===== config.mk =====
export PLATFORM = ihp-sg13g2
export DESIGN_NAME = local_history_predicate_predictor
export DESIGN_NICKNAME = d
export VERILOG_FILES = /design/src/rtl/local_history_predicate_predictor_pkg.sv /design/src/rtl/local_history_predicate_predictor_saturating_counter.sv /design/src/rtl/local_history_predicate_predictor.sv
export SDC_FILE = /design/constraint.sdc
export NUM_CORES = 1
export LEC_CHECK = 0
export BUFFER_PORTS_ARGS = -buffer_cell sg13g2_buf_2
export CAP_MARGIN = 20
export CORE_ASPECT_RATIO = 0.75
export CORE_MARGIN = 17
export CORE_UTILIZATION = 40
export DETAILED_ROUTE_END_ITERATION = 8
export GPL_TIMING_DRIVEN = 1
export PLACE_DENSITY = 0.66
export SLEW_MARGIN = 20
export SYNTH_ARGS = -nofsm -noshare
export SYNTH_HDL_FRONTEND = slang
export SYNTH_SLANG_ARGS = --single-unit
export TNS_END_PERCENT = 30

===== constraint.sdc =====
create_clock -name clock -period 4.4 [get_ports clock]
set_input_delay 0.88 -clock clock [delete_from_list [all_inputs] [get_ports clock]]
set_output_delay 0.88 -clock clock [all_outputs]
set_load 0.05 [all_outputs]

===== src/rtl/local_history_predicate_predictor_pkg.sv =====
// Shared constants and helpers for the local-history predicate predictor.
// Default sizes match the control-path configuration of the predicate unit.
package local_history_predicate_predictor_pkg;

  localparam int TIA_NUM_PREDICATES           = 8;
  localparam int TIA_DI_WIDTH                 = 3;
  localparam int TIA_PREDICTOR_HISTORY_LENGTH = 2;
  localparam int TIA_PREDICTOR_COUNTER_WIDTH  = 2;
  localparam int TIA_PREDICTOR_TABLE_DEPTH    = 2 ** TIA_PREDICTOR_HISTORY_LENGTH;
  localparam int TIA_PREDICTOR_WEAKLY_FALSE   = 2 ** (TIA_PREDICTOR_COUNTER_WIDTH - 1) - 1;

  typedef enum logic [1:0] {
    STAT_IDLE,
    STAT_HIT,
    STAT_MISS,
    STAT_CONFLICT
  } stat_event_e;

  // Weakly-false is the largest counter value whose MSB is still clear.
  function automatic int weakly_false(input int width);
    return 2 ** (width - 1) - 1;
  endfunction

  function automatic stat_event_e classify_stat(input logic hit, input logic miss);
    case ({hit, miss})
      2'b10:   return STAT_HIT;
      2'b01:   return STAT_MISS;
      2'b11:   return STAT_CONFLICT;
      default: return STAT_IDLE;
    endcase
  endfunction

endpackage


===== src/rtl/local_history_predicate_predictor_saturating_counter.sv =====
// Up/down counter that clamps at zero and at all-ones instead of wrapping.
// Simultaneous increment and decrement cancel out.
module saturating_counter #(
  parameter int               WIDTH       = 2,
  parameter logic [WIDTH-1:0] RESET_VALUE = '0
) (
  input  logic             clock,
  input  logic             reset,
  input  logic             enable,
  input  logic             increment,
  input  logic             decrement,
  input  logic             clear,
  output logic [WIDTH-1:0] value
);

  localparam logic [WIDTH-1:0] MAX_VALUE = '1;

  always_ff @(posedge clock or negedge reset) begin
    if (!reset) begin
      value <= RESET_VALUE;
    end else if (enable) begin
      if (clear) begin
        value <= RESET_VALUE;
      end else if (increment && !decrement) begin
        if (value != MAX_VALUE) value <= value + WIDTH'(1);
      end else if (decrement && !increment) begin
        if (value != '0) value <= value - WIDTH'(1);
      end
    end
  end

endmodule


===== src/rtl/local_history_predicate_predictor.sv =====
// Two-level local-history predictor: each predicate's outcome history picks a
// saturating counter in its own pattern table; also tracks hit/miss statistics.
module local_history_predicate_predictor
  import local_history_predicate_predictor_pkg::*;
#(
  parameter int NUM_PREDICATES = TIA_NUM_PREDICATES,
  parameter int DI_WIDTH       = TIA_DI_WIDTH,
  parameter int HISTORY_LENGTH = TIA_PREDICTOR_HISTORY_LENGTH,
  parameter int COUNTER_WIDTH  = TIA_PREDICTOR_COUNTER_WIDTH,
  parameter int STAT_WIDTH     = 32
) (
  input  logic                      clock,
  input  logic                      reset,
  input  logic                      enable,
  input  logic                      datapath_write,
  input  logic [DI_WIDTH-1:0]       datapath_di,
  input  logic                      observed_value,
  input  logic                      prediction_hit,
  input  logic                      prediction_miss,
  input  logic                      clear_statistics,
  output logic [NUM_PREDICATES-1:0] predictions,
  output logic [STAT_WIDTH-1:0]     hit_count,
  output logic [STAT_WIDTH-1:0]     miss_count,
  output logic                      protocol_error
);

  localparam int TABLE_DEPTH = 2 ** HISTORY_LENGTH;
  localparam logic [COUNTER_WIDTH-1:0] WEAKLY_FALSE =
    COUNTER_WIDTH'(weakly_false(COUNTER_WIDTH));

  logic [HISTORY_LENGTH-1:0] hist [NUM_PREDICATES];
  logic [COUNTER_WIDTH-1:0]  pht  [NUM_PREDICATES][TABLE_DEPTH];
  logic [NUM_PREDICATES-1:0] write_sel;
  logic [DI_WIDTH:0]         di_ext;
  stat_event_e               stat_event;

  // Out-of-range indices match no predicate, so such writes fall through silently.
  assign di_ext = {1'b0, datapath_di};

  always_comb begin
    write_sel = '0;
    for (int p = 0; p < NUM_PREDICATES; p++) begin
      write_sel[p] = enable && datapath_write && (di_ext == (DI_WIDTH + 1)'(p));
    end
  end

  always_ff @(posedge clock or negedge reset) begin
    if (!reset) begin
      for (int p = 0; p < NUM_PREDICATES; p++) hist[p] <= '0;
    end else begin
      for (int p = 0; p < NUM_PREDICATES; p++) begin
        if (write_sel[p]) hist[p] <= (hist[p] << 1) | HISTORY_LENGTH'(observed_value);
      end
    end
  end

  for (genvar p = 0; p < NUM_PREDICATES; p++) begin : g_pred
    for (genvar e = 0; e < TABLE_DEPTH; e++) begin : g_entry
      logic entry_write;
      assign entry_write = write_sel[p] && (hist[p] == HISTORY_LENGTH'(e));

      saturating_counter #(
        .WIDTH      (COUNTER_WIDTH),
        .RESET_VALUE(WEAKLY_FALSE)
      ) u_counter (
        .clock    (clock),
        .reset    (reset),
        .enable   (enable),
        .increment(entry_write && observed_value),
        .decrement(entry_write && !observed_value),
        .clear    (1'b0),
        .value    (pht[p][e])
      );
    end
  end

  // Read from registered state only; an update becomes visible after its edge.
  always_comb begin
    predictions = '0;
    for (int p = 0; p < NUM_PREDICATES; p++) begin
      predictions[p] = pht[p][hist[p]][COUNTER_WIDTH-1];
    end
  end

  assign stat_event = classify_stat(prediction_hit, prediction_miss);

  saturating_counter #(
    .WIDTH      (STAT_WIDTH),
    .RESET_VALUE('0)
  ) u_hit_counter (
    .clock    (clock),
    .reset    (reset),
    .enable   (enable),
    .increment(stat_event == STAT_HIT),
    .decrement(1'b0),
    .clear    (clear_statistics),
    .value    (hit_count)
  );

  saturating_counter #(
    .WIDTH      (STAT_WIDTH),
    .RESET_VALUE('0)
  ) u_miss_counter (
    .clock    (clock),
    .reset    (reset),
    .enable   (enable),
    .increment(stat_event == STAT_MISS),
    .decrement(1'b0),
    .clear    (clear_statistics),
    .value    (miss_count)
  );

  always_ff @(posedge clock or negedge reset) begin
    if (!reset) begin
      protocol_error <= 1'b0;
    end else if (enable) begin
      if (clear_statistics) protocol_error <= 1'b0;
      else if (stat_event == STAT_CONFLICT) protocol_error <= 1'b1;
    end
  end

endmodule


==> run_results.csv, run 1 <==
group,metric,value,unit
run_status,status,"finished with violations",
run_status,violations,"fanout limit",
floorplan,core,38000,um2
synth,synth.ff_latch_count,145,
setup_path,regToRegStartpoint,"u_miss_counter.value[1]",
route,drt-vias-per-instance,6.65,
grt,antenna_found_initial,0,
place,place.port_buffers,83,
floorplan,io_pins,84,
grt,grt_usage,7.11,%
cts,cts.reportedPaths.clkPinSlew,30,ps
cts,root_buffer,"buf_8",
floorplan,die_w,263,um
floorplan,start_util,41.4,%
setup_path,cp-startpoint,"u_miss_counter.value[1]",
layout,fin_nets,1188,
layout,drive_above_1_share,11.6,%
layout,fin_cells,1190,
synth,syn_inst,1037,
floorplan,die_area,54100,um2
power,power_leakage,1350,nW
place,place_congestion,0.516,
timing,finalHoldViolations,0,
layout,diodes,0,
synth,post_synth.cell_area_avg,15.2,um2
route,drc_errors,0,
setup_path,crit_required,4640,ps
layout,final_common_cell,"o21ai_1",
setup_path,crit_arrival,2650,ps
setup_path,worstSetupPathType,"reg -> reg",
synth,ys_seq_area_share,45.2,%
hold_path,hold_path_startpoint,"g_pred[1].g_entry[3].u_counter.value[0]",
hold_path,hold_path.class,"reg -> reg",
power,power_density,230,nW/um2
setup_path,critPathCaptureType,"flip-flop",
grt,grt_pass1_vias,7902,
synth,synth.net_count,1048,
grt,overflow,0,
synth,synth.cell_area,15700,um2
layout,final_cell_mix,"o21ai_1 (164), dfrbpq_1 (145), nand3_1 (109)",
cts,clock_latency,370,ps
cts,tritoncts,"done",
timing,fin_ws,1990,ps
route,ant_nets,0,
timing,drv_fanout,1,
cts,ctsLongestPathBuffers,3,
route,drt_iter0_drc,325,
layout,stdcell_area,17900,um2
place,dpl.hpwl,21700,um
cts,cts_buffers,49,
timing,fin_skew,7.04,ps
timing,fmax,0.416,GHz
route,totalWireLength,29400,um
route,wl_per_cell,24.7,um
floorplan,num_rows,44,
setup_path,reg2reg_depth,9,
power,peakVddDrop,0.00450,V
flow_run,cap_violations,0,
timing,period_minus_slack,2410,ps
synth,yosysWarnings,1,
timing,setup-violations-final,0,
timing,fin_setup_tns,0,ps
layout,area_growth,13.9,%
route,vias,7911,
route,firstDrtPassIters,6,
hold_path,worstHoldPathCells,1,
timing,relSlewSlack,80.5,%
cts,cts_hold_buf,0,
synth,synth_cell_type_count,32,
timing,tightestPinTransition,489,ps
timing,final_max_slew_viol_count,0,
floorplan,nWellTaps,0,
grt,grt_max_degree,17,
timing,rsz0062_at_grt,"false",
cts,cts_resized,0,
cts,numClockSinks,145,
timing,fin_crit_sh,54.7,%
place,dp_cells,1126,
layout,postLayoutCoreUtil,47.1,%
setup_path,crit_path_max_fanout,8,
grt,grt_pass1_wl,47400,um
place,pre_cts_ws,1820,ps
cts,post-cts-setup-buffers,0,
floorplan,fp.dieH,206,um
setup_path,startpoint_type,"flip-flop",
cts,htree_levels,5,
place,placed_area,16300,um2
[worst max-delay path, stage by stage (launching register included)]
cell and delay [ps]:
dfrbpq_1 260, nand4_1 460, nor4_2 380, nand4_1 340, buf_1 210, buf_1 170
buf_1 150, buf_1 150, nand4_1 80, nand3_1 90
[logic make-up after synthesis]
kind of cell	Yosys count	synth area share (%)
mux	22	3.56
simple gates	453	27.5
compound gates	248	15.1
flops	145	45.2
xor+xnor	8	0.739
buf+inv	161	7.98
[stage by stage]
stage / power (W) / hold WS (ps)
floorplan: 0.00242 / 267
global placement: 0.00256 / 273
detailed placement: 0.00256 / 278
CTS: 0.00415 / 274
global route: 0.00427 / 278
finish: 0.00412 / 283
[layer usage]
layer	wire length (um)	track usage, %	up-vias	part of all wire [%]
Metal1	-	-	4148	-
Metal2	14600	16.1	3637	50
Metal3	14100	12.7	126	48
Metal4	670	0.0161	0	2.3
Metal5	0	0	-	0
[state kept, by name, summed over array words and instances (netlist names)]
register / count
u_miss_counter.value: 32
u_hit_counter.value: 32
g_pred.g_entry.u_counter.value: 64
protocol_error: 1
hist: 16
[where the power goes]
| part | internal (W) | total, W | switching [W] |
|---|---|---|---|
| logic | 0.000168 | 0.000460 | 0.000292 |
| registers | 0.00198 | 0.00209 | 0.000114 |
| clock network | 0.00109 | 0.00157 | 0.000485 |
| total | 0.00323 | 0.00412 | 0.000891 |
[cell usage after synthesis]
cell | number | area [um2]
o21ai_1 | 164 | 1490
dfrbpq_1 | 145 | 7100
nand3_1 | 109 | 989
nand4_1 | 68 | 740
buf_1 | 64 | 464
inv_1 | 64 | 348
nand2_1 | 64 | 464
nor3_1 | 49 | 445
nor2_1 | 45 | 327
a21oi_1 | 36 | 327
a22oi_1 | 30 | 325
nor4_1 | 19 | 207
a21o_1 | 18 | 229
nand2b_1 | 18 | 163
nor2b_1 | 18 | 163
buf_2 | 17 | 154
nand3b_1 | 16 | 203
mux2_1 | 14 | 254
and3_1 | 11 | 140
buf_4 | 10 | 145
and2_1 | 8 | 72.6
and4_1 | 8 | 116
mux4_1 | 8 | 305
or4_1 | 7 | 102
buf_8 | 6 | 142
xor2_1 | 6 | 87.1
or2_1 | 5 | 45.4
nor4_2 | 4 | 87.1
or3_1 | 2 | 25.4
xnor2_1 | 2 | 29.0
nor2_2 | 1 | 10.9
nor3_2 | 1 | 16.3
[layout make-up]
cell class	instances	area, um2
fillers	2243	20100
clock inverters	15	81.6
clock buffers	49	1500
inverters	64	348
flip-flops and latches	145	7100
repair buffers	186	1500
multi-input cells	731	7360
[path summary, 6_finish.rpt]
check	to	slack (ps)
setup / recovery	u_miss_counter.value[22]	1990
hold / removal	g_pred[1].g_entry[3].u_counter.value[1]	280
setup reg to reg	u_miss_counter.value[22]	1990
hold reg to reg	g_pred[1].g_entry[3].u_counter.value[1]	280
max in group asynchronous	u_hit_counter.value[10]	2620
min in group asynchronous	u_miss_counter.value[6]	750
Power figures use the tool's default switching activity.
==> run 2: changes to the inputs <==
- ABC_AREA: not set -> 1
- PLACE_DENSITY: 0.66 -> 0.69
- clock period: 4.4 -> 2.1 ns (I/O delays scaled with it)
==> run_results.csv, run 2 <==
group,metric,value,unit
run_status,status,"finished with violations",
run_status,violations,"fanout limit, setup timing",
cts,ctsLongestPathBuffers,3,
floorplan,die_w,261,um
cts,tritoncts,"done",
setup_path,cp_common_cell,"buf_1",
setup_path,startpoint_type,"flip-flop",
layout,largest_register_ff_count,64,
layout,reg_top3,"g_pred.g_entry.u_counter.value x64, u_hit_counter.value x32, u_miss_counter.value x32",
route,ant_nets,0,
setup_path,slowest_stage,"dfrbpq_2",
timing,drv_fanout,1,
layout,multi_input_comb_area,7210,um2
floorplan,io_pins,84,
route,vias,7913,
synth,ys_seq_area_share,46.0,%
setup_path,critPathCaptureType,"flip-flop",
route,drt_iter0_drc,428,
floorplan,nWellTaps,0,
synth,synth_area_leader_cell,"dfrbpq_1",
setup_path,rr_endpoint,"u_miss_counter.value[8]",
layout,fin_nets,1355,
setup_path,regToRegStartpoint,"u_miss_counter.value[1]",
setup_path,worstSetupPathType,"reg -> reg",
grt,grt_usage,7.28,%
setup_path,crit_required,2350,ps
layout,final_cell_mix,"buf_1 (174), dfrbpq_1 (137), inv_1 (134)",
route,wl_per_cell,22.0,um
layout,final_common_cell,"buf_1",
power,power_leakage,1270,nW
layout,n_fill_cell,2166,
timing,rsz0062_at_grt,"true",
synth,synth_cell_type_count,25,
layout,area_growth,23.7,%
hold_path,hold_path.class,"in -> reg",
timing,fin_crit_sh,118,%
grt,grt_pass1_wl,47900,um
hold_path,hold_path_startpoint,"prediction_hit",
setup_path,r2r_setup_slack,-370,ps
hold_path,hold-path-endpoint,"protocol_error",
grt,overflow,0,
synth,synthTopCellsByCount,"dfrbpq_1 (145), nand2_1 (134), inv_1 (120), nand3_1 (108), nor2_1 (92)",
hold_path,worstHoldPathCells,3,
setup_path,crit_path_max_fanout,2,
layout,diodes,0,
grt,grt_pass1_vias,7889,
setup_path,crit_buf_inv,22,
flow_run,cap_violations,0,
layout,regMostFlops,"g_pred.g_entry.u_counter.value",
floorplan,core,37700,um2
layout,drive_above_1_share,15.5,%
synth,synth.net_count,1066,
power,power,0.00878,W
cts,numClockSinks,145,
setup_path,cp_top_family,"buffers and inverters",
synth,synth.ff_latch_count,145,
synth,post_synth.cell_area_avg,14.6,um2
route,dr_wl_metal3,13900,um
floorplan,num_rows,44,
place,place_congestion,0.492,
route,highest-signal-layer,"Metal5",
floorplan,start_util,41.0,%
synth,yosysMostFrequentCell,"dfrbpq_1",
route,drt-metal2-wl,15400,um
cts,htree_levels,5,
timing,fin_ws,-374,ps
place,place.port_buffers,83,
synth,synth_top_area_share,46.0,%
grt,grt_max_degree,17,
floorplan,die_area,53300,um2
synth,synthFlopType,"dfrbpq_1",
setup_path,crit_arrival,2730,ps
cts,cts_buffers,49,
cts,cts.reportedPaths.clkPinSlew,30,ps
place,dp_cells,1256,
timing,finalHoldViolations,0,
timing,fin_setup_tns,-15040,ps
grt,antenna_found_initial,0,
synth,syn_inst,1055,
route,totalWireLength,29800,um
timing,fmax,0.404,GHz
place,dpl.hpwl,22000,um
timing,setup-violations-final,64,
cts,clock_latency,370,ps
synth,yosysWarnings,1,
timing,relSlewSlack,86.7,%
timing,period_minus_slack,2470,ps
route,drc_errors,0,
timing,tightestPinTransition,333,ps
timing,fin_skew,5.53,ps
route,firstDrtPassIters,5,
route,wl_metal4,490,um
route,drt-vias-per-instance,5.83,
setup_path,reg2reg_depth,28,
power,peakVddDrop,0.0145,V
setup_path,max_stage_delay,200,ps
layout,regArea,7120,um2
layout,postLayoutCoreUtil,50.7,%
synth,synthTopCellsByArea,"dfrbpq_1 (46%), xnor2_1 (6.4%), nand3_1 (6.3%)",
layout,fin_cells,1357,
synth,synth.cell_area,15400,um2
timing,final_max_slew_viol_count,0,
power,power_density,460,nW/um2
cts,root_buffer,"buf_8",
floorplan,fp.dieH,204,um
run 2: how the worst max path moves through the flow:
stage,end,depth (start not counted),start
4_1_cts,u_hit_counter.value[28],18,u_hit_counter.value[0]
3_3_place_gp,u_miss_counter.value[27],17,u_miss_counter.value[0]
5_1_grt,u_miss_counter.value[8],28,u_miss_counter.value[2]
6_report,u_miss_counter.value[8],28,u_miss_counter.value[1]
2_1_floorplan,u_hit_counter.value[10],19,u_hit_counter.value[1]
3_5_place_dp,u_hit_counter.value[5],17,u_hit_counter.value[1]
run 2: through the flow:
stage / setup WS [ps] / instance area [um2] / hold slack [ps]
2_1_floorplan: -453 / 15500 / 268
3_3_place_gp: -273 / 17000 / 284
3_5_place_dp: -307 / 17000 / 283
4_1_cts: -280 / 18800 / 213
5_1_grt: -558 / 19100 / 220
6_report: -374 / 19100 / 238
run 2: final cells by class:
cell class | count | area share [%]
clock buffers | 49 | 7.87
flip-flops and latches | 145 | 37.3
multi-input cells | 737 | 37.7
inverters | 120 | 3.43
clock inverters | 15 | 0.427
repair buffers | 291 | 13.3
run 2: cell families after synthesis:
kind of cell / after synthesis / share of synthesized area [%]
buffers and inverters: 173 / 7.66
flip-flops: 145 / 46.0
multiplexers: 8 / 0.940
AND/OR/NAND/NOR: 534 / 31.0
AO/OA/AOI/OAI: 116 / 7.00
XOR/XNOR: 79 / 7.43
run 2: per-layer routing:
metal   track usage [%]  vias to the layer above
Metal1                -                     4263
Metal2             17.0                     3550
Metal3             12.6                       98
Metal4                0                        2
Metal5                0                        -
run 2: tightest hold or removal path: cells and delay by family:
kind / cells / cell delay (ps)
AO/OA/AOI/OAI: 1 / 50
buffers and inverters: 1 / 60
AND/OR/NAND/NOR: 1 / 40
run 2: what timing repair did:
| action | in CTS | in global routing |
|---|---|---|
| resized for setup | 20 | 25 |
| hold buffers | 0 | 0 |
| endpoints found under the hold margin | 0 | 0 |
| endpoints found under the setup margin | 64 | 64 |
| pin swaps | 2 | 18 |
| setup buffers | 6 | 33 |
run 2: where the power goes:
part,switching [W],internal (W),total [W]
logic,0.000625,0.000469,0.00109
registers,0.000217,0.00419,0.00441
clock network,0.00100,0.00228,0.00328
==> run 3: changes to the inputs <==
- CORE_ASPECT_RATIO: 0.75 -> not set
- TNS_END_PERCENT: 30 -> not set
==> run_results.csv, run 3 (synthesized netlist as in run 2, its figures left out) <==
group,metric,value,unit
layout,area_growth,27.0,%
place,dpl.hpwl,22000,um
grt,grt_pass1_wl,51100,um
timing,setup-violations-final,64,
layout,largest_register_ff_count,64,
floorplan,nWellTaps,0,
layout,final_common_cell,"buf_1",
power,power_leakage,1260,nW
grt,grt_max_degree,17,
power,power_density,449,nW/um2
layout,postLayoutCoreUtil,51.9,%
timing,period_minus_slack,2680,ps
run_status,violations,"fanout limit, setup timing",
timing,finalHoldViolations,0,
floorplan,die_w,230,um
layout,fin_cells,1414,
setup_path,r2r_setup_slack,-580,ps
setup_path,crit_required,2350,ps
cts,numClockSinks,145,
run_status,status,"finished with violations",
layout,regMostFlops,"g_pred.g_entry.u_counter.value",
cts,tritoncts,"done",
layout,drive_above_1_share,14.6,%
place,place.port_buffers,83,
floorplan,die_area,53100,um2
place,place_congestion,0.505,
power,combPwrFrac,12.5,%
hold_path,hold-path-endpoint,"protocol_error",
power,peakVddDrop,0.0162,V
floorplan,start_util,40.9,%
cts,htree_levels,5,
flow_run,cap_violations,0,
grt,overflow,0,
route,ant_nets,0,
grt,grt_usage,7.77,%
setup_path,slowest_stage,"dfrbpq_2",
route,firstDrtPassIters,6,
cts,cts_buffers,49,
cts,root_buffer,"buf_8",
floorplan,core,37800,um2
route,wl_per_cell,22.2,um
timing,fin_ws,-578,ps
layout,reg_top3,"g_pred.g_entry.u_counter.value x64, u_hit_counter.value x32, u_miss_counter.value x32",
timing,rsz0062_at_grt,"true",
timing,fmax,0.373,GHz
layout,fin_nets,1412,
timing,fin_setup_tns,-24140,ps
hold_path,hold_path_startpoint,"prediction_hit",
setup_path,crit_arrival,2930,ps
hold_path,worstHoldPathCells,3,
layout,n_fill_cell,2129,
place,pre_cts_ws,-362,ps
floorplan,fp.dieH,230,um
timing,fin_skew,5.75,ps
power,power_frac_clock,37.4,%
floorplan,num_rows,51,
power,power,0.00880,W
route,drc_errors,0,
cts,cts.reportedPaths.clkPinSlew,30,ps
timing,tightestPinTransition,335,ps
timing,drv_fanout,1,
power,p_sw,0.00185,W
setup_path,cp_common_cell,"buf_1",
grt,grt_pass1_vias,8170,
hold_path,hold_path.class,"in -> reg",
setup_path,reg2reg_depth,31,
layout,final_cell_mix,"buf_1 (234), dfrbpq_1 (137), inv_1 (134)",
timing,final_max_slew_viol_count,0,
place,dp_cells,1263,
setup_path,critPathCaptureType,"flip-flop",
setup_path,crit_path_max_fanout,2,
setup_path,rr_endpoint,"u_hit_counter.value[9]",
grt,antenna_found_initial,0,
timing,relSlewSlack,86.7,%
power,netSwitchingFraction,21.0,%
setup_path,startpoint_type,"flip-flop",
floorplan,io_pins,84,
cts,ctsLongestPathBuffers,3,
layout,diodes,0,
timing,fin_crit_sh,128,%
setup_path,regToRegStartpoint,"u_hit_counter.value[1]",
setup_path,max_stage_delay,190,ps
power,p_int,0.00695,W
route,drt-vias-per-instance,5.91,
route,totalWireLength,31400,um
cts,clock_latency,370,ps
setup_path,worstSetupPathType,"reg -> reg",
power,power_frac_seq,50.1,%
route,drt_iter0_drc,566,
route,vias,8357,
## run 3: cell types whose count changed in the layout (fill, tap and decap cells not counted)
| cell | previous run | this run |
|---|---|---|
| buf_1 | 174 | 234 |
| buf_16 | 16 | 20 |
| buf_2 | 100 | 96 |
| buf_4 | 4 | 5 |
| buf_8 | 46 | 42 |
| nand2_1 | 124 | 123 |
| nand2_2 | 14 | 15 |
| nor3_1 | 25 | 26 |
| nor3_2 | 21 | 20 |
## run 3: area by class of cell
class | instances | area (um2) | share of cell area (%)
Timing Repair Buffer | 348 | 3040 | 15.5
Clock inverter | 15 | 81.6 | 0.417
Sequential cell | 145 | 7120 | 36.3
Multi-Input combinational cell | 737 | 7210 | 36.8
Clock buffer | 49 | 1500 | 7.67
Inverter | 120 | 655 | 3.34
## run 3: critical path: cells and delay by family (launching register included)
family | cells | cell delay, ps
DFF | 1 | 190
buffers and inverters | 23 | 1680
and+or+nand+nor | 8 | 690
## run 3: repair_timing
item	CTS	global route
endpoints found under the setup margin	64	64
hold buffers	0	0
pin swaps	5	14
setup buffers	62	33
endpoints found under the hold margin	0	0
resized for setup	10	39
## run 3: power by group through the flow
stage,Clock [W],Sequential [W],Combinational (W)
after floorplan,0,0.00439,0.000839
after global placement,0,0.00443,0.00104
after detailed placement,0,0.00443,0.00108
after CTS,0.00332,0.00441,0.00108
after global routing,0.00347,0.00445,0.00122
final,0.00329,0.00441,0.00110
## run 3: routing by layer
metal | wire length [um] | GRT usage (%) | vias up | part of all wire (%)
Metal4 | 1550 | 0.456 | 0 | 4.9
Metal1 | - | - | 4391 | -
Metal3 | 13200 | 11.9 | 264 | 42
Metal2 | 16700 | 19.7 | 3702 | 53
Metal5 | 0 | 0 | - | 0
## run 3: worst max-delay path by stage
| stage | start | endpoint | slack, ps | cells after the start |
|---|---|---|---|---|
| global route | u_hit_counter.value[1] | u_hit_counter.value[9] | -720 | 31 |
| finish | u_hit_counter.value[1] | u_hit_counter.value[9] | -580 | 31 |
| floorplan | u_hit_counter.value[1] | u_hit_counter.value[10] | -450 | 19 |
| CTS | u_hit_counter.value[1] | u_hit_counter.value[16] | -320 | 17 |
| global placement | u_hit_counter.value[0] | u_hit_counter.value[28] | -270 | 18 |
| detailed placement | u_hit_counter.value[0] | u_hit_counter.value[30] | -360 | 18 |
## run 3: through the flow
stage | area [um2] | hold WS, ps
after detailed placement | 17000 | 283
after global routing | 19600 | 219
after CTS | 19100 | 214
after floorplan | 15500 | 268
final | 19600 | 239
after global placement | 17000 | 280
